**config.mk**
```make
export PLATFORM = asap7
export DESIGN_NAME = int_ack_sequencer
export DESIGN_NICKNAME = d
export VERILOG_FILES = /design/src/rtl/intc_pkg.sv /design/src/rtl/prio_resolver.sv /design/src/rtl/int_ack_sequencer.sv
export SDC_FILE = /design/constraint.sdc
export NUM_CORES = 1
export LEC_CHECK = 0
export BUFFER_PORTS_ARGS = -buffer_cell BUFx4_ASAP7_75t_R
export CAP_MARGIN = 10
export CORE_MARGIN = 1
export CORE_UTILIZATION = 60
export CORNER = BC
export CTS_CLUSTER_DIAMETER = 20
export DETAILED_ROUTE_END_ITERATION = 6
export GPL_TIMING_DRIVEN = 0
export PLACE_DENSITY = 0.84
export SLEW_MARGIN = 0
export SYNTH_ARGS = -nofsm -noshare
export SYNTH_HDL_FRONTEND = slang
export SYNTH_SLANG_ARGS = --single-unit
```
**constraint.sdc**
```tcl
# times in ps, capacitances in fF
create_clock -name clk -period 1045 [get_ports clk]
set_input_delay 52.25 -clock clk [delete_from_list [all_inputs] [get_ports clk]]
set_output_delay 52.25 -clock clk [all_outputs]
set_load 1 [all_outputs]
```
**src/rtl/intc_pkg.sv**
```systemverilog
// Shared types and helpers for the interrupt acknowledge sequencer.
package intc_pkg;

  // Acknowledge handshake phases.
  typedef enum logic [1:0] {
    ST_IDLE,
    ST_REQ,
    ST_ACK1,
    ST_ACK2
  } ack_state_e;

  // Number of bits needed to index n interrupt levels.
  function automatic int idx_width(input int n);
    int w;
    w = 0;
    while ((1 << w) < n) w++;
    return w;
  endfunction

  // Level reported when an acknowledge finds no winning request.
  function automatic int spurious_level(input int n);
    return n - 1;
  endfunction

endpackage

```
**src/rtl/prio_resolver.sv**
```systemverilog
// Combinational priority resolver: walks the levels from highest to lowest
// priority (starting just above the pointer) and picks the first pending
// request, unless an in-service level of equal or higher priority is met first.
module prio_resolver
  import intc_pkg::*;
#(
  parameter int N_IRQ = 8,
  localparam int IDX_W = idx_width(N_IRQ)
) (
  input  logic [N_IRQ-1:0] req,
  input  logic [N_IRQ-1:0] isr,
  input  logic [IDX_W-1:0] ptr,
  output logic             win_valid,
  output logic [IDX_W-1:0] win_idx
);

  int               lvl;
  logic [IDX_W-1:0] lvl_idx;
  logic             done;

  // Scan levels in priority order; an in-service bit blocks everything below it.
  always_comb begin
    win_valid = 1'b0;
    win_idx   = '0;
    done      = 1'b0;
    lvl       = 0;
    lvl_idx   = '0;
    for (int r = 0; r < N_IRQ; r++) begin
      lvl = int'(ptr) + 1 + r;
      if (lvl >= N_IRQ) lvl = lvl - N_IRQ;
      lvl_idx = IDX_W'(lvl);
      if (!done) begin
        if (isr[lvl_idx]) begin
          done = 1'b1;
        end else if (req[lvl_idx]) begin
          win_valid = 1'b1;
          win_idx   = lvl_idx;
          done      = 1'b1;
        end
      end
    end
  end

endmodule

```
**src/rtl/int_ack_sequencer.sv**
```systemverilog
// Interrupt acknowledge sequencer: raises INT for the highest-priority
// eligible request, runs the two-pulse INTA handshake, maintains the
// in-service register and presents the vector during the second INTA phase.
module int_ack_sequencer
  import intc_pkg::*;
#(
  parameter int N_IRQ = 8,
  parameter int VEC_W = 8,
  localparam int IDX_W = idx_width(N_IRQ)
) (
  input  logic                   clk,
  input  logic                   rst_n,
  input  logic [N_IRQ-1:0]       IRR,
  input  logic [N_IRQ-1:0]       IMR,
  input  logic                   INTA,
  input  logic                   auto_eoi,
  input  logic                   rotate,
  input  logic                   eoi,
  input  logic                   eoi_specific,
  input  logic [IDX_W-1:0]       eoi_level,
  input  logic [VEC_W-IDX_W-1:0] vec_base,
  output logic                   INT,
  output logic [N_IRQ-1:0]       irr_clr,
  output logic [N_IRQ-1:0]       ISR,
  output logic [VEC_W-1:0]       vector_address,
  output logic                   vec_valid
);

  localparam logic [IDX_W-1:0] SPUR_IDX = IDX_W'(spurious_level(N_IRQ));
  localparam logic [IDX_W-1:0] LAST_IDX = IDX_W'(N_IRQ - 1);
  localparam logic [N_IRQ-1:0] ONE      = N_IRQ'(1);

  ack_state_e       state_q, state_d;
  logic             inta_q, inta_q2;
  logic             inta_fall, inta_rise;
  logic [IDX_W-1:0] ptr_q, ptr_d, eff_ptr;
  logic [IDX_W-1:0] idx_q, idx_d;
  logic             spurious_q, spurious_d;
  logic [N_IRQ-1:0] isr_q, isr_d;
  logic [N_IRQ-1:0] set_mask, clr_mask;
  logic [N_IRQ-1:0] irr_clr_q;
  logic [VEC_W-1:0] vec_addr_q;
  logic             int_q, vec_valid_q;
  logic             win_valid, isr_any;
  logic [IDX_W-1:0] win_idx, isr_top_idx;
  logic             ack_take, vec_load, ack_done;

  assign inta_fall = inta_q2 & ~inta_q;
  assign inta_rise = ~inta_q2 & inta_q;
  assign eff_ptr   = rotate ? ptr_q : LAST_IDX;

  prio_resolver #(.N_IRQ(N_IRQ)) u_win (
    .req       (IRR & ~IMR),
    .isr       (isr_q),
    .ptr       (eff_ptr),
    .win_valid (win_valid),
    .win_idx   (win_idx)
  );

  prio_resolver #(.N_IRQ(N_IRQ)) u_top_isr (
    .req       (isr_q),
    .isr       ({N_IRQ{1'b0}}),
    .ptr       (eff_ptr),
    .win_valid (isr_any),
    .win_idx   (isr_top_idx)
  );

  // State register plus the INTA synchroniser used for edge detection.
  always_ff @(posedge clk or negedge rst_n) begin
    if (!rst_n) begin
      state_q <= ST_IDLE;
      inta_q  <= 1'b1;
      inta_q2 <= 1'b1;
    end else begin
      state_q <= state_d;
      inta_q  <= INTA;
      inta_q2 <= inta_q;
    end
  end

  // Handshake sequencing; INTA edges outside a request are ignored.
  always_comb begin
    state_d = state_q;
    case (state_q)
      ST_IDLE: if (win_valid) state_d = ST_REQ;
      ST_REQ:  if (inta_fall) state_d = ST_ACK1;
      ST_ACK1: if (inta_fall) state_d = ST_ACK2;
      ST_ACK2: if (inta_rise) state_d = ST_IDLE;
      default: state_d = ST_IDLE;
    endcase
  end

  // Derive ISR set/clear masks, latched index and rotation pointer updates.
  always_comb begin
    ack_take   = (state_q == ST_REQ) && inta_fall;
    vec_load   = (state_q == ST_ACK1) && inta_fall;
    ack_done   = (state_q == ST_ACK2) && inta_rise;
    set_mask   = '0;
    clr_mask   = '0;
    ptr_d      = ptr_q;
    idx_d      = idx_q;
    spurious_d = spurious_q;
    if (ack_take) begin
      spurious_d = !win_valid;
      idx_d      = win_valid ? win_idx : SPUR_IDX;
      if (win_valid) set_mask = ONE << win_idx;
    end
    if (ack_done && auto_eoi && !spurious_q) begin
      clr_mask = clr_mask | (ONE << idx_q);
      if (rotate) ptr_d = idx_q;
    end
    if (eoi) begin
      if (eoi_specific) begin
        if (isr_q[eoi_level]) begin
          clr_mask = clr_mask | (ONE << eoi_level);
          if (rotate) ptr_d = eoi_level;
        end
      end else if (isr_any) begin
        clr_mask = clr_mask | (ONE << isr_top_idx);
        if (rotate) ptr_d = isr_top_idx;
      end
    end
    isr_d = (isr_q & ~clr_mask) | set_mask;
  end

  // Datapath and registered outputs.
  always_ff @(posedge clk or negedge rst_n) begin
    if (!rst_n) begin
      isr_q       <= '0;
      ptr_q       <= LAST_IDX;
      idx_q       <= '0;
      spurious_q  <= 1'b0;
      irr_clr_q   <= '0;
      int_q       <= 1'b0;
      vec_valid_q <= 1'b0;
      vec_addr_q  <= '0;
    end else begin
      isr_q       <= isr_d;
      ptr_q       <= ptr_d;
      idx_q       <= idx_d;
      spurious_q  <= spurious_d;
      irr_clr_q   <= set_mask;
      int_q       <= (state_d == ST_REQ);
      vec_valid_q <= (state_d == ST_ACK2);
      if (vec_load) vec_addr_q <= {vec_base, idx_q};
    end
  end

  assign INT            = int_q;
  assign irr_clr        = irr_clr_q;
  assign ISR            = isr_q;
  assign vector_address = vec_addr_q;
  assign vec_valid      = vec_valid_q;

endmodule

```
**asap7_excerpts/config.mk**
```make
# From asap7/config.mk (excerpt)
# The design's config.mk overrides what is set with ?=.
export DONT_USE_CELLS          = *x1p*_ASAP7* *xp*_ASAP7*
export DONT_USE_CELLS          += SDF* ICG*
export MIN_ROUTING_LAYER       ?= M2
export MIN_CLK_ROUTING_LAYER   ?= M4
export MAX_ROUTING_LAYER       ?= M7
```
**asap7_excerpts/tech.lef**
```lef
# From asap7/lef/asap7_tech_1x_201209.lef (excerpt)
LAYER M1
  TYPE ROUTING ;
  DIRECTION VERTICAL ;
  PITCH 0.036 ;
  WIDTH 0.018 ;
END M1
LAYER M2
  TYPE ROUTING ;
  DIRECTION HORIZONTAL ;
  WIDTH 0.018 ;
  PITCH 0.045 0.036 ;
END M2
LAYER M3
  TYPE ROUTING ;
  DIRECTION VERTICAL ;
  PITCH 0.036 ;
  WIDTH 0.018 ;
END M3
LAYER M4
  TYPE ROUTING ;
  DIRECTION HORIZONTAL ;
  PITCH 0.048 ;
  WIDTH 0.024 ;
END M4
LAYER M5
  TYPE ROUTING ;
  DIRECTION VERTICAL ;
  PITCH 0.048 ;
  WIDTH 0.024 ;
END M5
LAYER M6
  TYPE ROUTING ;
  DIRECTION HORIZONTAL ;
  PITCH 0.064 ;
  WIDTH 0.032 ;
END M6
LAYER M7
  TYPE ROUTING ;
  DIRECTION VERTICAL ;
  PITCH 0.064 ;
  WIDTH 0.032 ;
  TYPE ROUTING ;
  DIRECTION VERTICAL ;
END M7
# From asap7/lef/asap7sc7p5t_28_R_1x_220121a.lef (excerpt)
SITE asap7sc7p5t
  CLASS CORE ;
  SIZE 0.054 BY 0.270 ;
END asap7sc7p5t
```
**asap7_excerpts/setRC.tcl**
```tcl
# From asap7/setRC.tcl (excerpt)
# kohm/um and fF/um, for estimates until the routed wires are extracted.
set_layer_rc -layer M2 -resistance 4.62311E-02 -capacitance 1.84542E-01
set_layer_rc -layer M3 -resistance 3.63251E-02 -capacitance 1.53955E-01
set_layer_rc -layer M4 -resistance 2.03083E-02 -capacitance 1.89434E-01
set_layer_rc -layer M5 -resistance 1.93005E-02 -capacitance 1.71593E-01
set_layer_rc -layer M6 -resistance 1.18619E-02 -capacitance 1.76146E-01
set_layer_rc -layer M7 -resistance 1.25311E-02 -capacitance 1.47030E-01
set_wire_rc -signal -resistance 3.23151E-02 -capacitance 1.73323E-01
set_wire_rc -clock -resistance 5.13971E-02 -capacitance 1.44549E-01
```
**asap7_excerpts/cells.lib**
```liberty
/* Parts of the Liberty data used for synthesis and timing (excerpt, values as in the source). It
   holds, for a selection of cell families, the type with the most total area after synthesis of the
   first run. Some cells of the worst setup path after synthesis of the first run are included.
   Delay tables are given for some arcs of that path, cut to the rows and columns near its slews and
   loads. Of an arc's conditions, only those that set its delay on the path are kept. Further tables
   are examples, with their first few index points only. Units and nominal conditions, the same in
   each file, are given once. Other cells, attributes and tables are omitted. */
/* asap7/lib/NLDM/asap7sc7p5t_AO_RVT_FF_nldm_211120.lib.gz */
library (asap7sc7p5t_AO_RVT_FF_nldm_211120) {
  delay_model : table_lookup;
  capacitive_load_unit (1,ff);
  leakage_power_unit : "1pW";
  time_unit : "1ps";
  voltage_unit : "1V";
  input_threshold_pct_fall : 50;
  input_threshold_pct_rise : 50;
  nom_temperature : 0;
  nom_voltage : 0.77;
  output_threshold_pct_fall : 50;
  output_threshold_pct_rise : 50;
  slew_lower_threshold_pct_fall : 10;
  slew_lower_threshold_pct_rise : 10;
  slew_upper_threshold_pct_fall : 90;
  slew_upper_threshold_pct_rise : 90;
  operating_conditions (PVT_0P77V_0C) {
    process : 1;
    temperature : 0;
    voltage : 0.77;
  }
  lu_table_template (delay_template_7x7_x1) {
    variable_1 : input_net_transition;
    variable_2 : total_output_net_capacitance;
  }
  cell (AO221x2_ASAP7_75t_R) {
    area : 0.16038;
    pin (Y) {
      direction : output;
      function : "(A1 * A2) + (B1 * B2) + (C)";
      max_capacitance : 92.16;
      timing () {
        related_pin : "B2";
        timing_sense : positive_unate;
        timing_type : combinational;
        when : "(A1 * !A2 * B1 * !C)";
        cell_rise (delay_template_7x7_x1) {
          index_1 ("5, 10");
          index_2 ("2.88, 5.76");
          values ( \
            "23.6642, 28.5271", \
            "24.5771, 29.4374" \
          );
        }
      }
    }
    pin (A1) {
      direction : input;
      capacitance : 0.523944;
      rise_capacitance : 0.516695;
      fall_capacitance : 0.523944;
    }
    pin (A2) {
      direction : input;
      capacitance : 0.489429;
      rise_capacitance : 0.487333;
      fall_capacitance : 0.489429;
    }
    pin (B1) {
      direction : input;
      capacitance : 0.570629;
      rise_capacitance : 0.570541;
      fall_capacitance : 0.570629;
    }
    pin (B2) {
      direction : input;
      capacitance : 0.537131;
      rise_capacitance : 0.537131;
      fall_capacitance : 0.532441;
    }
    pin (C) {
      direction : input;
      capacitance : 0.533998;
      rise_capacitance : 0.526702;
      fall_capacitance : 0.533998;
    }
  }
}
/* asap7/lib/NLDM/asap7sc7p5t_INVBUF_RVT_FF_nldm_220122.lib.gz */
library (asap7sc7p5t_INVBUF_RVT_FF_nldm_211120) {
  lu_table_template (delay_template_7x7_x1) {
    variable_1 : input_net_transition;
    variable_2 : total_output_net_capacitance;
  }
  cell (BUFx3_ASAP7_75t_R) {
    area : 0.08748;
    pin (Y) {
      direction : output;
      function : "A";
      max_capacitance : 92.16;
      timing () {
        related_pin : "A";
        timing_sense : positive_unate;
        timing_type : combinational;
        cell_fall (delay_template_7x7_x1) {
          index_1 ("10, 20, 40, 80");
          index_2 ("2.88, 5.76, 11.52");
          values ( \
            "15.4008, 18.1104, 22.91", \
            "18.4813, 21.196, 26.0084", \
            "23.1935, 26.0286, 30.9357", \
            "29.7985, 32.795, 37.8172" \
          );
        }
      }
    }
    pin (A) {
      direction : input;
      capacitance : 0.693513;
      rise_capacitance : 0.693366;
      fall_capacitance : 0.693513;
    }
  }
}
/* asap7/lib/NLDM/asap7sc7p5t_OA_RVT_FF_nldm_211120.lib.gz */
library (asap7sc7p5t_OA_RVT_FF_nldm_211120) {
  lu_table_template (delay_template_7x7_x1) {
    variable_1 : input_net_transition;
    variable_2 : total_output_net_capacitance;
  }
  cell (OA211x2_ASAP7_75t_R) {
    area : 0.11664;
    pin (Y) {
      direction : output;
      function : "(A1 * B * C) + (A2 * B * C)";
      max_capacitance : 92.16;
      timing () {
        related_pin : "A2";
        timing_sense : positive_unate;
        timing_type : combinational;
        cell_rise (delay_template_7x7_x1) {
          index_1 ("5, 10, 20, 40");
          index_2 ("2.88, 5.76");
          values ( \
            "21.8162, 26.5838", \
            "22.9737, 27.7527", \
            "25.7867, 30.5321", \
            "30.025, 34.8583" \
          );
        }
      }
    }
    pin (A1) {
      direction : input;
      capacitance : 0.541166;
      rise_capacitance : 0.536639;
      fall_capacitance : 0.541166;
    }
    pin (A2) {
      direction : input;
      capacitance : 0.570419;
      rise_capacitance : 0.570067;
      fall_capacitance : 0.570419;
    }
    pin (B) {
      direction : input;
      capacitance : 0.437017;
      rise_capacitance : 0.437017;
      fall_capacitance : 0.430291;
    }
    pin (C) {
      direction : input;
      capacitance : 0.447261;
      rise_capacitance : 0.447261;
      fall_capacitance : 0.439142;
    }
  }
  cell (OA21x2_ASAP7_75t_R) {
    area : 0.10206;
    leakage_power () {
      value : 118.393;
    }
    pin (Y) {
      direction : output;
      function : "(A1 * B) + (A2 * B)";
      max_capacitance : 92.16;
    }
    pin (A1) {
      direction : input;
      capacitance : 0.618357;
      rise_capacitance : 0.61012;
      fall_capacitance : 0.618357;
    }
    pin (A2) {
      direction : input;
      capacitance : 0.64849;
      rise_capacitance : 0.64849;
      fall_capacitance : 0.648421;
    }
    pin (B) {
      direction : input;
      capacitance : 0.636321;
      rise_capacitance : 0.636321;
      fall_capacitance : 0.629252;
    }
  }
}
/* asap7/lib/NLDM/asap7sc7p5t_SIMPLE_RVT_FF_nldm_211120.lib.gz */
library (asap7sc7p5t_SIMPLE_RVT_FF_nldm_250407) {
  lu_table_template (delay_template_7x7) {
    variable_1 : input_net_transition;
    variable_2 : total_output_net_capacitance;
  }
  cell (AND2x2_ASAP7_75t_R) {
    area : 0.08748;
    pin (Y) {
      direction : output;
      function : "(A * B)";
      max_capacitance : 92.16;
      timing () {
        related_pin : "B";
        timing_sense : positive_unate;
        timing_type : combinational;
        cell_rise (delay_template_7x7) {
          index_1 ("5, 10");
          index_2 ("1.44, 2.88");
          values ( \
            "14.5526, 17.064", \
            "16.0074, 18.5079" \
          );
        }
      }
    }
    pin (A) {
      direction : input;
      capacitance : 0.565527;
      rise_capacitance : 0.565527;
      fall_capacitance : 0.554236;
    }
    pin (B) {
      direction : input;
      capacitance : 0.577011;
      rise_capacitance : 0.576139;
      fall_capacitance : 0.577011;
    }
  }
  cell (AND3x1_ASAP7_75t_R) {
    area : 0.08748;
    cell_leakage_power : 64.4823;
    leakage_power () {
      value : 64.4823;
    }
    pin (Y) {
      direction : output;
      function : "(A * B * C)";
      max_capacitance : 46.08;
    }
    pin (A) {
      direction : input;
      capacitance : 0.653322;
      rise_capacitance : 0.652422;
      fall_capacitance : 0.653322;
    }
    pin (B) {
      direction : input;
      capacitance : 0.612447;
      rise_capacitance : 0.612447;
      fall_capacitance : 0.601276;
    }
    pin (C) {
      direction : input;
      capacitance : 0.645417;
      rise_capacitance : 0.645417;
      fall_capacitance : 0.633478;
    }
  }
  cell (NAND2x1_ASAP7_75t_R) {
    area : 0.08748;
    cell_leakage_power : 73.0228;
    leakage_power () {
      value : 73.0228;
    }
    pin (Y) {
      direction : output;
      function : "(!A) + (!B)";
      max_capacitance : 46.08;
      timing () {
        related_pin : "B";
        timing_sense : negative_unate;
        timing_type : combinational;
        cell_rise (delay_template_7x7) {
          index_1 ("10, 20");
          index_2 ("1.44, 2.88, 5.76, 11.52");
          values ( \
            "9.91639, 13.8902, 21.6295, 36.8554", \
            "12.84, 17.2648, 25.0184, 40.2995" \
          );
        }
      }
    }
    pin (A) {
      direction : input;
      capacitance : 1.07898;
      rise_capacitance : 1.07898;
      fall_capacitance : 1.04531;
    }
    pin (B) {
      direction : input;
      capacitance : 1.08055;
      rise_capacitance : 1.07894;
      fall_capacitance : 1.08055;
    }
  }
  cell (OR3x1_ASAP7_75t_R) {
    area : 0.08748;
    cell_leakage_power : 72.8067;
    leakage_power () {
      value : 72.8067;
    }
    pin (Y) {
      direction : output;
      function : "(A) + (B) + (C)";
      max_capacitance : 46.08;
    }
    pin (A) {
      direction : input;
      capacitance : 0.653695;
      rise_capacitance : 0.653695;
      fall_capacitance : 0.652467;
    }
    pin (B) {
      direction : input;
      capacitance : 0.613187;
      rise_capacitance : 0.60146;
      fall_capacitance : 0.613187;
    }
    pin (C) {
      direction : input;
      capacitance : 0.646268;
      rise_capacitance : 0.633163;
      fall_capacitance : 0.646268;
    }
  }
}
/* asap7/lib/NLDM/asap7sc7p5t_SEQ_RVT_FF_nldm_220123.lib */
library (asap7sc7p5t_SEQ_RVT_FF_nldm_220123) {
  power_lut_template (passive_power_template_7x1) {
    variable_1 : input_transition_time;
  }
  cell (DFFASRHQNx1_ASAP7_75t_R) {
    area : 0.37908;
    leakage_power () {
      value : 190.671;
    }
    pin (QN) {
      direction : output;
      function : "IQN";
      max_capacitance : 46.08;
    }
    pin (CLK) {
      direction : input;
      capacitance : 0.503152;
      rise_capacitance : 0.503152;
      fall_capacitance : 0.502958;
      internal_power () {
        when : "(!D * !RESETN * !SETN * !QN)";
        rise_power (passive_power_template_7x1) {
          index_1 ("5, 10, 20");
          values ( \
            "0.3345, 0.32966, 0.324972" \
          );
        }
      }
    }
    pin (D) {
      direction : input;
      capacitance : 0.623429;
      rise_capacitance : 0.623429;
      fall_capacitance : 0.620511;
    }
    pin (RESETN) {
      direction : input;
      capacitance : 0.802909;
      rise_capacitance : 0.802909;
      fall_capacitance : 0.800303;
    }
    pin (SETN) {
      direction : input;
      capacitance : 1.16446;
      rise_capacitance : 1.16211;
      fall_capacitance : 1.16446;
    }
    ff (IQN,IQNN) {
      clear : "!SETN";
      clocked_on : "CLK";
      next_state : "!D";
      preset : "!RESETN";
    }
  }
}
```
* Yosys cells after proc, flatten, opt, wreduce, memory -nomap -nowiden *
Memories as Yosys holds them, arrays and structs flattened.
Cells that the tools add are included.

word-level totals
  register bits = 37
  memory bits (read-only) = 64
  input port bits = 31
  memories = 8

memories
  name              words  bits a word  rd ports  clocked after Yosys merged registers in  wr ports  line                 text
  (name not given)  8      1            1         0                                        0         prio_resolver.sv:33  if (isr[lvl_idx]) begin
  (name not given)  8      1            1         0                                        0         prio_resolver.sv:33
  (name not given)  8      1            1         0                                        0         prio_resolver.sv:33
  (name not given)  8      1            1         0                                        0         prio_resolver.sv:33
  (name not given)  8      1            1         0                                        0         prio_resolver.sv:33
  (name not given)  8      1            1         0                                        0         prio_resolver.sv:33
  2 more memories   n/a    n/a          n/a       n/a                                      n/a       n/a

operators by class
  add/sub/neg operators = 16
  order comparisons = 17
  equality and inequality tests = 5
  shift-type cells = 4
  multiplexer cells = 202
  bitwise operators = 11
  reduce and logical (&&, ||, !) cells = 8

operators with widths
  kind                                                                           number
  32-bit by 5-bit >= comparator with 1-bit output (second input constant)        6
  3-bit 2-to-1 mux                                                               64
  1-bit 2-to-1 mux                                                               109
  8-bit 2-to-1 mux                                                               7
  1-bit binary-select mux with 3-bit select                                      17
  3-bit by 4-bit less-than comparator with 1-bit output (second input constant)  9
  1-bit by 3-bit << shifter with 8-bit output (first input constant)             4
  8-bit bitwise OR                                                               3
  3-bit by 1-bit subtractor with 3-bit output (second input constant)            8
  4-bit by 3-bit adder with 5-bit output (second input constant)                 4
  8-bit AND                                                                      2
  8-bit inverter                                                                 2
  4-bit by 2-bit adder with 5-bit output (second input constant)                 2
  2-bit 2-to-1 mux                                                               4
  2-bit one-hot mux with 4 select lines                                          1
  2-bit equality test (second input constant)                                    3
  4-bit by 1-bit adder with 5-bit output (second input constant)                 1
  5-bit by 4-bit >= comparator with 1-bit output (second input constant)         1
  1-bit logical AND                                                              5
  3-bit by 1-bit adder with 4-bit output (second input constant)                 1
  2-bit by 1-bit equality test with 1-bit output (second input constant)         2
  4-bit >= comparator (second input constant)                                    1
  1-bit AND                                                                      2
  1-bit logical NOT                                                              2
  other kinds (2)                                                                3

* Logic depth before layout (Yosys ltp) *
Gate-level depths: netlist of the first run.

  depth in word-level cells = 37
  gate-level depth with buffers = 14
  mapped depth without buffers = 11

* Hierarchy *
From an unflattened synthesis of the first run, not the netlist that was laid out.

unflattened totals
  cell total of the unflattened synthesis = 605
  area, all modules = 70.203 µm²

by module, submodules not included
  module                     instances  cells each  area an instance (µm²)
  int_ack_sequencer          1          253         32.105
  prio_resolver (u_top_isr)  1          177         19.523
  prio_resolver (u_win)      1          175         18.575

* Worst setup path after synthesis of the first run *
No wires, ideal clock.

  path kind = reg2reg
  from = register ptr_q[1]
  to = register irr_clr_q[6] (netlist: irr_clr[6])
  library setup time = 14.6 ps
  arrival = 328.5 ps
  data required time = 1030.4 ps
  slack = 701.9 ps
  stages on the path, launching flop included = 13
  path buffers = 1
  period minus slack after synthesis = 343.1 ps
  cells stage by stage = DFFASRHQNx1 -> BUFx3 -> NAND2x1 -> XNOR2x2 -> NAND2x1 -> OA211x2 -> OA211x2 -> AND4x1 -> AO32x1 -> OR2x2 -> AO221x2 -> AND2x2 -> AND2x2

on the way
  cells in the longest elaborated chain, start to end = 32
  elaborated cells between the ends (all ways) = 133
  classes of those cells = add/sub (16); order compare (8); shift (1); mux (108)

RTL lines
  item                                                                                      line                      text
  start: declaration                                                                        int_ack_sequencer.sv:36   logic [IDX_W-1:0] ptr_q, ptr_d, eff_ptr;
  start signal: assignment                                                                  int_ack_sequencer.sv:139  ptr_q <= ptr_d;
  3-bit 2-to-1 mux *                                                                        int_ack_sequencer.sv:50   assign eff_ptr = rotate ? ptr_q : LAST_IDX;
  3-bit by 1-bit adder with 4-bit output *                                                  prio_resolver.sv:29       lvl = int'(ptr) + 1 + r;
  branches (longest 28 deep; another with 32-bit by 5-bit >= comparator with 1-bit output)  n/a
  8-bit 2-to-1 mux *                                                                        int_ack_sequencer.sv:106  if (win_valid) set_mask = ONE << win_idx;
  8-bit 2-to-1 mux *                                                                        int_ack_sequencer.sv:103  if (ack_take) begin
  net set_mask[6]                                                                           int_ack_sequencer.sv:40   logic [N_IRQ-1:0] set_mask, clr_mask;
  end signal: assignment                                                                    int_ack_sequencer.sv:142  irr_clr_q <= set_mask;
  end: declaration                                                                          int_ack_sequencer.sv:41   logic [N_IRQ-1:0] irr_clr_q;

Mark *: on every way through the listed nets, which the timed path passes. The select of a mux whose other input is x is not followed.
A chain may end at the register's enable or synchronous reset.

* Worst setup path after layout of the first run *
  from = register ptr_q[1]
  to = register isr_q[3] (netlist: ISR[3])

on the way
  cells in the longest elaborated chain, start to end = 37
  elaborated cells between the ends (all ways) = 222
  classes of those cells = add/sub (16); order compare (8); shift (2); mux (184); bitwise (4); memory (8)

RTL lines
  item                                                                                      line                      text
  3-bit 2-to-1 mux *                                                                        int_ack_sequencer.sv:50
  3-bit by 1-bit adder with 4-bit output *                                                  prio_resolver.sv:29
  branches (longest 34 deep; another with 32-bit by 5-bit >= comparator with 1-bit output)  n/a
  8-bit bitwise OR *                                                                        int_ack_sequencer.sv:123  isr_d = (isr_q & ~clr_mask) | set_mask;
  net isr_d[3]                                                                              int_ack_sequencer.sv:39   logic [N_IRQ-1:0] isr_q, isr_d;
  end signal: assignment                                                                    int_ack_sequencer.sv:138  isr_q <= isr_d;
  end: declaration                                                                          int_ack_sequencer.sv:39

Marks and branches as above.

* The excerpt's cells in the synthesized netlist of the first run *
cells by type
  library cell      number  total area (µm²)
  DFFASRHQNx1       37      14.026
  AND3x1            50      4.374
  OA21x2            36      3.674
  NAND2x1           40      3.499
  OR3x1             36      3.149
  AND2x2            32      2.799
  OA211x2           15      1.750
  BUFx3             5       0.437
  AO221x2           1       0.160
  other types (36)  260     24.961
  all cells         512     58.830

* Slew, load and delay along the worst setup path after synthesis of the first run *
No wires, ideal clock.

launch
  path kind = reg2reg
  clock arrival at the launching flip-flop = 0.0 ps

arc by arc
  library cell  timing arc  edges         input slew (ps)  output load (fF)  cell delay (ps)  arrival at the output (ps)
  DFFASRHQNx1   CLK -> QN   rise -> fall  0.0              4.65              51.1             51.1
  BUFx3         A -> Y      fall -> fall  35.2             7.53              26.4             77.5
  NAND2x1       B -> Y      fall -> rise  16.4             2.03              13.5             91.0
  XNOR2x2       B -> Y      rise -> fall  17.9             4.05              31.6             122.6
  NAND2x1       B -> Y      fall -> rise  15.0             5.06              21.4             144.1
  OA211x2       A1 -> Y     rise -> rise  36.3             2.89              30.1             174.1
  OA211x2       A2 -> Y     rise -> rise  15.1             3.55              25.5             199.7
  AND4x1        C -> Y      rise -> rise  16.5             1.64              26.5             226.1
  AO32x1        A2 -> Y     rise -> rise  16.0             3.09              26.7             252.8
  OR2x2         B -> Y      rise -> rise  23.3             1.47              18.5             271.3
  AO221x2       B2 -> Y     rise -> rise  8.4              4.23              26.6             297.8
  AND2x2        A -> Y      rise -> rise  19.2             1.14              16.7             314.6
  AND2x2        B -> Y      rise -> rise  7.8              0.62              13.9             328.5

end of the path
  arrival = 328.5 ps
  data required time = 1030.4 ps
  slack = 701.9 ps

==> results of run 1 <==
[power by group through the flow]
stage / sequential (uW) / clock (uW) / combinational (uW)
after floorplan: 91.4 / 0 / 389
after global placement: 95.2 / 0 / 454
after detailed placement: 95.6 / 0 / 460
after CTS: 94.1 / 30.9 / 461
after global routing: 95.5 / 32.6 / 482
final: 94.4 / 30.8 / 469
[cell families after synthesis]
logic type      count (synthesis)
compound gates                148
xor+xnor                        4
buf+inv                        95
flops                          37
other cells                     1
simple gates                  227
[state kept, by name (all words and copies together) (netlist names)]
signal and cells:
ptr_q 3, vector_address 8, irr_clr 8, state_q 2
inta_q2 1, inta_q 1, idx_q 3, vec_valid 1
spurious_q 1, INT 1, ISR 8
[Yosys cell counts (4+ instances only)]
| master | instances | area share |
|---|---|---|
| AND2x2 | 32 | 0.048 |
| AND3x1 | 50 | 0.074 |
| AND4x1 | 9 | 0.016 |
| AND5x1 | 5 | 0.0099 |
| AO21x1 | 32 | 0.048 |
| AO221x1 | 17 | 0.042 |
| AO22x1 | 4 | 0.0089 |
| AO32x1 | 10 | 0.020 |
| AOI211x1 | 7 | 0.021 |
| AOI21x1 | 6 | 0.012 |
| BUFx2 | 11 | 0.014 |
| BUFx3 | 5 | 0.0074 |
| BUFx4f | 4 | 0.0079 |
| BUFx6f | 5 | 0.012 |
| DFFASRHQNx1 | 37 | 0.24 |
| INVx1 | 70 | 0.052 |
| NAND2x1 | 40 | 0.059 |
| NOR2x1 | 18 | 0.027 |
| NOR3x1 | 5 | 0.014 |
| OA211x2 | 15 | 0.030 |
| OA21x2 | 36 | 0.062 |
| OAI21x1 | 5 | 0.0099 |
| OR2x2 | 9 | 0.013 |
| OR3x1 | 36 | 0.054 |
| OR4x1 | 12 | 0.021 |
[through the flow]
stage / std cells / setup slack, ps / util / total power, uW / area, um^2
finish: 682 / 654 / 0.721 / 594 / 68.9
detailed placement: 674 / 667 / 0.712 / 555 / 68.0
CTS: 682 / 661 / 0.721 / 586 / 68.9
floorplan: 548 / 702 / - / 480 / 60.4
global route: 682 / 647 / 0.721 / 610 / 68.9
global placement: 674 / 669 / 0.712 / 549 / 68.0
[worst min path at each step]
| stage | startpoint | endpoint | cells past startpoint |
|---|---|---|---|
| 2_1_floorplan | rst_n | inta_q$_DFF_PN1_ | 0 |
| 3_5_place_dp | inta_q$_DFF_PN1_ | inta_q2$_DFF_PN1_ | 1 |
| 3_3_place_gp | inta_q$_DFF_PN1_ | inta_q2$_DFF_PN1_ | 1 |
| 5_1_grt | INTA | inta_q$_DFF_PN1_ | 1 |
| 6_report | INTA | inta_q$_DFF_PN1_ | 1 |
| 4_1_cts | INTA | inta_q$_DFF_PN1_ | 1 |
[final cells by class]
cell class / instances / area (um^2)
well taps: 72 / 2.10
tie cells: 37 / 1.62
flip-flops and latches: 37 / 14.0
multi-input cells: 379 / 39.3
fillers: 540 / 26.6
inverters: 70 / 3.06
plain buffers: 25 / 2.43
clock buffers: 5 / 0.365
clock inverters: 3 / 0.510
repair buffers: 54 / 5.51
[critical path, delay by kind of cell, from the launching register on]
| kind | cells | cell delay [ps] |
|---|---|---|
| DFF | 1 | 66 |
| AOI/OAI and AO/OA | 6 | 142 |
| and+or+nand+nor | 5 | 133 |
| buffers and inverters | 1 | 30 |
[routing by layer]
metal,vias up,routed length [um],GRT usage,part of all wire
M4,58,206,0.0338,0.14
M5,0,37,0.0243,0.025
M2,2817,489,0.283,0.33
M7,-,0,0,0
M1,2009,-,-,-
M3,524,727,0.268,0.50
M6,0,0,0,0
==> reports/qor.yml, run 1 <==
nets: 640
path_cells: "BUFx3 -> NAND2x1 -> AOI211x1 -> OA21x2 -> AOI221x1 -> AND4x2 -> AND4x1 -> AO32x1 -> OR2x2 -> AOI221x1 -> NOR2x1 -> AO22x2"
r2r_start: "ptr_q[1]$_DFF_PN1_"
p_comb_frac: 0.789
async_reset_ff_frac: 1.00
setup_viol: 0
reg2reg_to: "ISR[3]$_DFF_PN0_"
area_growth_syn_to_layout_pct: 17.1
pwr-share-seq: 0.159
reg2reg_depth: 12
yosys.area_share.simple: 0.360
peakVddDrop_uv: 2890
drtIter0Drc: 204
relSlewSlack: 0.774
synth_comb_area_leader: "simple AND/OR/NAND/NOR gates"
layout_common_cells: "INVx1 (70), BUFx4 (54), AND3x1 (50), NAND2x1 (40)"
ys_ff_latch: 37
worst_pin_slew_ps: 72.3
drt_wl_total_um: 1460
required_ps: 1073
worstPathArrival_ps: 420
swShare: 0.486
yosysUniqueCellTypes: 45
end_kind: "register"
critPathKind: "register to register"
status: "finished clean"
cts_buffer_depth: 2
hp-class: "input port to register"
via_per_inst: 7.93
avgSynthCellArea_um2: 0.115
layout_min_cycle_time_ps: 391
synth_compound_area_frac: 0.297
drv_cap: 0
synth_warnings: 1
fp.dieArea_um2: 142
clk_latency_ps: 42
rsz0062_at_grt: "no"
cts_resized: 0
final_common_cell: "INVx1"
die_y_um: 11.9
io_buffers: 54
r2r_slack_ps: 654
die_w_um: 11.9
clock_skew_ps: 4.90
grt_pass1_wl_um: 2280
cpMaxStageDelayCell: "DFFASRHQNx1"
syn_area_um2: 58.8
dp_hpwl_um: 1160
cts.sinks: 37
slowest_delay_ps: 66
syn_inst: 512
initial_core_util: 0.616
cpMostUsedCell: "AOI221x1"
row_count: 36
synth_xor_area_frac: 0.0109
finalSetupTns_ps: 0
p_switching_uw: 289
slew_viol_final: 0
drt-pass1-iter-count: 4
cts_setup_buffers: 0
synth-seq-area-share: 0.238
path_clk_slew_ps: 32
track_usage: 0.126
grt_overflow_total: 0
hold_ws_ps: 10.1
max_freq_mhz: 2550
drc: 0
grt_max_degree: 38
vias: 5408
min_period_over_period: 0.375
startpoint: "ptr_q[1]$_DFF_PN1_"
antennaDiodeCount: 0
hold_viol_final: 0
worstSetupStartpointType: "register"
cts_buffers: 5
leakage_uw: 0.0393
htreeDepth: 2
power.internal_uw: 305
endpoint: "ISR[3]$_DFF_PN0_"
cts_hold_buffers: 0
synthAdderAreaFrac: 0
drive_gt1_frac: 0.331
p_per_area_nw_per_um2: 8620
root_buffer: "BUFx2"
cts_tree: "done"
synth-main-ff-cell: "DFFASRHQNx1"
wl_per_cell_um: 2.14
place_congestion: 0.661
drt.antenna.violating_nets: 0
critPathMaxFanout: 10
core-area_um2: 95.5
pin_count: 57
grt_pass1_vias: 4808
clkPwrFrac: 0.052
Power figures use the tool's default switching activity.
==> run 2, diff against run 1 <==
--- a/config.mk
+++ b/config.mk
@@ -8,12 +8,12 @@
 export BUFFER_PORTS_ARGS = -buffer_cell BUFx4_ASAP7_75t_R
 export CAP_MARGIN = 10
 export CORE_MARGIN = 1
-export CORE_UTILIZATION = 60
+export CORE_UTILIZATION = 54
 export CORNER = BC
 export CTS_CLUSTER_DIAMETER = 20
 export DETAILED_ROUTE_END_ITERATION = 6
 export GPL_TIMING_DRIVEN = 0
-export PLACE_DENSITY = 0.84
+export PLACE_DENSITY = 0.8
 export SLEW_MARGIN = 0
 export SYNTH_ARGS = -nofsm -noshare
 export SYNTH_HDL_FRONTEND = slang
==> constraint.sdc (replaced) <==
# times in ps, capacitances in fF
create_clock -name clk -period 348 [get_ports clk]
set_input_delay 17.4 -clock clk [delete_from_list [all_inputs] [get_ports clk]]
set_output_delay 17.4 -clock clk [all_outputs]
set_load 1 [all_outputs]
==> reports/qor.yml, run 2 (synthesis gave the netlist of run 1 again) <==
place_area_um2: 68.1  # +0.17%
clock_skew_ps: 3.82  # -1.08 ps
drc: 0  # unchanged
layout_common_cells: "INVx1 (70), BUFx4 (54), AND3x1 (46), NAND2x1 (38)"
cts.sinks: 37  # unchanged
fin_ws_ps: -12.0  # -666 ps
power.internal_uw: 1060  # +250%
grt_pass1_wl_um: 2450  # +7.4%
drtIter0Drc: 213  # +4.4%
row_count: 38  # +5.6%
die_y_um: 12.4  # +4.5%
clk_latency_ps: 40  # -2 ps
drt.antenna.violating_nets: 0  # unchanged
initial_core_util: 0.553  # -0.0628
p_per_area_nw_per_um2: 26700  # +210%
pin_count: 57  # unchanged
slew_viol_final: 0  # unchanged
area_growth_syn_to_layout_pct: 25.2
drv_cap: 0  # unchanged
grt_max_degree: 21  # -45%
drt-pass1-iter-count: 4  # unchanged
hp-class: "input port to register"
drt_wl_total_um: 1530  # +4.9%
cts_buffer_depth: 2  # unchanged
relSlewSlack: 0.797  # +0.0231
min_period_over_period: 1.03  # +0.660
required_ps: 377  # -696 ps
cts_buffers: 5  # unchanged
hold_viol_final: 0  # unchanged
vias: 5609  # +3.7%
final_common_cell: "INVx1"
post-place-ws_ps: -32.2  # -699 ps
utilization: 0.692  # -0.0290
grt_pass1_vias: 5105  # +6.2%
track_usage: 0.122  # -0.00400
critPathMaxFanout: 6  # -4
critPathKind: "register to register"
leakage_uw: 0.0438  # +11%
crit_family: "compound AO/OA/AOI/OAI gates"
worst_pin_slew_ps: 64.9  # -7.39 ps
path_cells: "BUFx3 -> BUFx2 -> AND3x1 -> AO21x2 -> OA211x2 -> AO22x1 -> AND3x2 -> AND4x1 -> AO32x2 -> OR2x2 -> AOI221x1 -> BUFx3 -> AND2x4 -> AND2x4"
final_area_um2: 73.6  # +6.9%
pwr-share-seq: 0.143  # -0.016
wl_per_cell_um: 2.11  # -1.5%
worstSetupStartpointType: "register"
worstPathArrival_ps: 389  # -31 ps
end_kind: "register"
fp.dieArea_um2: 155  # +9.2%
cp_num_buf_inv: 3  # +2
grt_overflow_total: 0  # unchanged
layout_min_cycle_time_ps: 360  # -31.4 ps
htreeDepth: 2  # unchanged
core-area_um2: 106  # +11%
antennaDiodeCount: 0  # unchanged
p_switching_uw: 913  # +220%
violations: "negative setup slack"
p_comb_frac: 0.804  # +0.015
drive_gt1_frac: 0.397  # +0.0658
nFillCells: 590  # +9.3%
place_congestion: 0.645  # -2.5%
finalSetupTns_ps: -139  # -139 ps
finalNonFillerCells: 726  # +6.5%
max_freq_mhz: 2780  # +8.7%
peakVddDrop_uv: 9540  # +230%
nets: 680  # +6.3%
dp_hpwl_um: 1150  # -0.83%
dp_cells: 678  # +0.59%
clkPwrFrac: 0.053  # about the same
status: "complete, but fails checks"
io_buffers: 54  # unchanged
slowest_delay_ps: 49  # -16 ps
cpMaxStageDelayCell: "DFFASRHQNx1"
setup_viol: 20  # +20
via_per_inst: 7.73  # -2.6%
cts_tree: "done"
root_buffer: "BUFx2"
path_clk_slew_ps: 27  # -5 ps
rsz0062_at_grt: "yes"
swShare: 0.464  # -0.0228
die_w_um: 12.4  # +4.5%
run 2: cell count changes in the layout (fill, tap and decap cells not counted), sizes merged:
cell | previous run | this run
BUF | 84 | 124
AND2 | 35 | 36
CKINVDC | 1 | 0
run 2: per-layer routing:
| metal | GRT usage | wire [um] | vias to the layer above |
|---|---|---|---|
| M7 | 0 | 0 | - |
| M2 | 0.279 | 516 | 2956 |
| M4 | 0.0379 | 219 | 49 |
| M5 | 0.0231 | 36 | 0 |
| M1 | - | - | 2088 |
| M6 | 0 | 0 | 0 |
| M3 | 0.253 | 760 | 516 |
run 2: what timing repair did:
action | CTS | global route
setup endpoints to repair | 22 | 22
pin swaps | 24 | 19
gates resized for setup | 25 | 4
gates cloned | 3 | 0
endpoints found under the hold margin | 43 | 0
hold buffers | 10 | 0
setup buffers | 22 | 5
run 2: per-stage QoR:
stage	total power, uW	hold WS (ps)
floorplan	1440	-8.39
global placement	1650	23.7
detailed placement	1670	23.7
CTS	1920	1.39
global route	2020	0.0564
finish	1970	2.24
run 2: worst paths after layout:
check                                            end                from  cells past startpoint  slack (ps)
min in group asynchronous           ISR[6]$_DFF_PN0_               rst_n                      3           3
worst min-delay path                inta_q$_DFF_PN1_                INTA                      3           2
max in group asynchronous       idx_q[2]$_DFFE_PN0P_               rst_n                      4         290
worst min register to register     inta_q2$_DFF_PN1_    inta_q$_DFF_PN1_                      1          46
worst max-delay path            irr_clr[4]$_DFF_PN0_  ptr_q[0]$_DFF_PN1_                     14         -12
worst max register to register  irr_clr[4]$_DFF_PN0_  ptr_q[0]$_DFF_PN1_                     14         -12
run 2: worst reg2reg max path, stage by stage, from the launching register on:
cell         delay [ps]
DFFASRHQNx1          49
BUFx3                17
BUFx2                18
AND3x1               14
AO21x2               24
OA211x2              33
AO22x1               30
AND3x2               22
AND4x1               18
AO32x2               29
OR2x2                19
AOI221x1             27
BUFx3                22
AND2x4               14
AND2x4               13
run 2: layout make-up:
class | instances | area, um^2 | share of cell area
clock inverter | 2 | 0.190 | 0.00257
clock buffer | 6 | 0.598 | 0.00812
sequential | 37 | 14.0 | 0.190
buffer | 25 | 2.71 | 0.0368
tap | 76 | 2.22 | 0.0301
multi-input combinational | 380 | 40.3 | 0.547
timing repair buffer | 93 | 8.92 | 0.121
tie | 37 | 1.62 | 0.0220
inverter | 70 | 3.06 | 0.0416
run 2: power groups by stage:
stage | Sequential, uW | Clock, uW | Combinational [uW]
after CTS | 281 | 104 | 1530
after detailed placement | 287 | 0 | 1380
final | 281 | 104 | 1580
after floorplan | 274 | 0 | 1170
after global routing | 285 | 108 | 1630
after global placement | 286 | 0 | 1370
==> run 3, diff against run 2 <==
--- a/config.mk
+++ b/config.mk
@@ -8,12 +8,12 @@
 export BUFFER_PORTS_ARGS = -buffer_cell BUFx4_ASAP7_75t_R
 export CAP_MARGIN = 10
 export CORE_MARGIN = 1
-export CORE_UTILIZATION = 54
+export CORE_UTILIZATION = 45
 export CORNER = BC
 export CTS_CLUSTER_DIAMETER = 20
 export DETAILED_ROUTE_END_ITERATION = 6
 export GPL_TIMING_DRIVEN = 0
-export PLACE_DENSITY = 0.8
+export PLACE_DENSITY = 0.7
 export SLEW_MARGIN = 0
 export SYNTH_ARGS = -nofsm -noshare
 export SYNTH_HDL_FRONTEND = slang
==> reports/qor.yml, run 3 (synthesis gave the netlist of run 1 again) <==
status: "complete, but fails checks"
violations: "negative setup slack"
drv_cap: 0  # unchanged
drive_gt1_frac: 0.392  # -0.00462
drt_wl_total_um: 1570  # +2.7%
hold_viol_final: 0  # unchanged
worst_pin_slew_ps: 61.0  # -3.89 ps
worstSetupStartpointType: "register"
root_buffer: "BUFx4"
cts_buffers: 5  # unchanged
pin_count: 57  # unchanged
p_switching_uw: 909  # -0.36%
hp-class: "input port to register"
nFillCells: 712  # +21%
cts_tree: "done"
drt-pass1-iter-count: 4  # unchanged
final_area_um2: 73.6  # unchanged
dp_hpwl_um: 1180  # +2.7%
htreeDepth: 2  # unchanged
power.internal_uw: 1050  # -0.48%
finalSetupTns_ps: -190  # -50.8 ps
setup_viol: 20  # unchanged
max_freq_mhz: 2770  # -0.38%
critPathKind: "register to register"
grt_pass1_vias: 4972  # -2.6%
grt_use_m2: 0.245  # -0.0339
finalPower_uw: 1960  # -0.42%
end_kind: "register"
critPathMaxFanout: 8  # +2
cts_buffer_depth: 2  # unchanged
drc: 0  # unchanged
layout_min_cycle_time_ps: 361  # +1.39 ps
drtIter0Drc: 154  # -28%
worstPathArrival_ps: 401  # +12 ps
min_delay_path_depth: 3  # unchanged
min_period_over_period: 1.04  # +0.00399
track_usage: 0.103  # -0.0190
vias: 5687  # +1.4%
grt_pass1_wl_um: 2400  # -1.8%
row_count: 42  # +11%
path_clk_slew_ps: 18  # -9 ps
reg2reg_depth: 14  # unchanged
wl_m2_um: 573  # +11%
relSlewSlack: 0.809  # +0.0121
core-area_um2: 129  # +21%
swShare: 0.464  # about the same
initial_core_util: 0.455  # -0.0977
layout_common_cells: "INVx1 (70), BUFx4 (59), AND3x1 (47), NAND2x1 (39)"
clk_latency_ps: 43  # +2 ps
final_common_cell: "INVx1"
antennaDiodeCount: 0  # unchanged
required_ps: 388  # +11 ps
clock_skew_ps: 2.95  # -0.871 ps
area_growth_syn_to_layout_pct: 25.2  # unchanged
pwr-share-seq: 0.144  # about the same
place_area_um2: 68.4  # +0.34%
wl_per_cell_um: 2.14  # +1.6%
p_comb_frac: 0.805  # about the same
nets: 680  # unchanged
via_per_inst: 7.75  # +0.29%
die_y_um: 13.4  # +8.0%
dr_wl_m4_um: 188  # -14%
rsz0062_at_grt: "yes"
wl_m3_um: 776  # +2.1%
clkPwrFrac: 0.051  # -0.002
busiest_layer: "M2"
fin_ws_ps: -13.4  # -1.39 ps
fp.dieArea_um2: 180  # +17%
peakVddDrop_uv: 6860  # -28%
slew_viol_final: 0  # unchanged
io_buffers: 54  # unchanged
place_congestion: 0.622  # -3.5%
grt_overflow_total: 0  # unchanged
die_w_um: 13.4  # +8.0%
grt_max_degree: 25  # +19%
p_per_area_nw_per_um2: 26600  # -0.42%
grt_use_m3: 0.213  # -0.0399
use_m4: 0.0200  # -0.0179
cts.sinks: 37  # unchanged
drt.antenna.violating_nets: 0  # unchanged
leakage_uw: 0.0435  # -0.75%
run 3: cell count changes in the layout (fill, tap and decap cells not counted), moves of 2 or more:
cell	delta
AND3x2	-2
BUFx3	+2
BUFx6f	-3
AND2x2	+2
BUFx2	-4
AND2x4	-2
BUFx4	+5
run 3: per-layer routing:
metal  share of wire  vias to the layer above
M7                 0                        -
M6                 0                        0
M5             0.022                        0
M4              0.12                       52
M3              0.49                      515
M2              0.36                     3031
M1                 -                     2089
run 3: path summary, 6_finish.rpt:
kind                                    start                             to  slack [ps]
max                        ptr_q[1]$_DFF_PN1_           irr_clr[5]$_DFF_PN0_         -13
min                               vec_base[0]  vector_address[3]$_DFFE_PN0P_           4
max reg2reg                ptr_q[1]$_DFF_PN1_           irr_clr[5]$_DFF_PN0_         -13
min reg2reg                  inta_q$_DFF_PN1_              inta_q2$_DFF_PN1_          46
max in group asynchronous               rst_n           irr_clr[6]$_DFF_PN0_         297
min in group asynchronous               rst_n               ISR[7]$_DFF_PN0_           6
run 3: final cells by class:
cell class / instances / area, um^2 / share of cell area
Multi-Input combinational cell: 380 / 40.2 / 0.546
Inverter: 70 / 3.06 / 0.0416
Tie cell: 37 / 1.62 / 0.0220
Buffer: 25 / 2.62 / 0.0356
Sequential cell: 37 / 14.0 / 0.190
Clock inverter: 2 / 0.175 / 0.00238
Tap cell: 84 / 2.45 / 0.0333
Timing Repair Buffer: 93 / 8.86 / 0.120
Clock buffer: 6 / 0.583 / 0.00792
run 3: repair_timing:
| action | 4_1_cts | 5_1_grt |
|---|---|---|
| endpoints found under the setup margin | 22 | 22 |
| pin swaps | 27 | 20 |
| cloned | 0 | 2 |
| endpoints found under the hold margin | 43 | 1 |
| setup buffers | 16 | 11 |
| gates resized for setup | 14 | 7 |
| hold buffers | 10 | 1 |
run 3: power groups by stage:
stage / Sequential, uW / Combinational [uW] / Clock (uW)
5_1_grt: 286 / 1620 / 105
3_3_place_gp: 286 / 1370 / 0
4_1_cts: 282 / 1480 / 100
3_5_place_dp: 288 / 1380 / 0
6_report: 283 / 1580 / 99.9
2_1_floorplan: 274 / 1170 / 0
run 3: metrics by stage:
step | setup WS [ps] | hold slack [ps] | utilization | cells
global placement | -29.2 | 23.7 | 0.529 | 686
finish | -13.4 | 4.09 | 0.570 | 734
global route | -16.4 | 2.68 | 0.570 | 734
CTS | -6.99 | 0.676 | 0.558 | 720
detailed placement | -31.4 | 23.7 | 0.529 | 686
floorplan | 4.88 | -8.39 | - | 548
run 3: worst max-delay path, stage by stage (launching register included):
cell and delay (ps):
DFFASRHQNx1 53, BUFx3 21, XOR2x2 23, AND2x4 17
BUFx6f 16, OR3x1 26, NAND3x1 17, AND4x2 32
AND4x1 29, AO32x2 27, OR2x2 18, AOI221x1 24
BUFx3 22, AND2x2 15, AND2x2 13
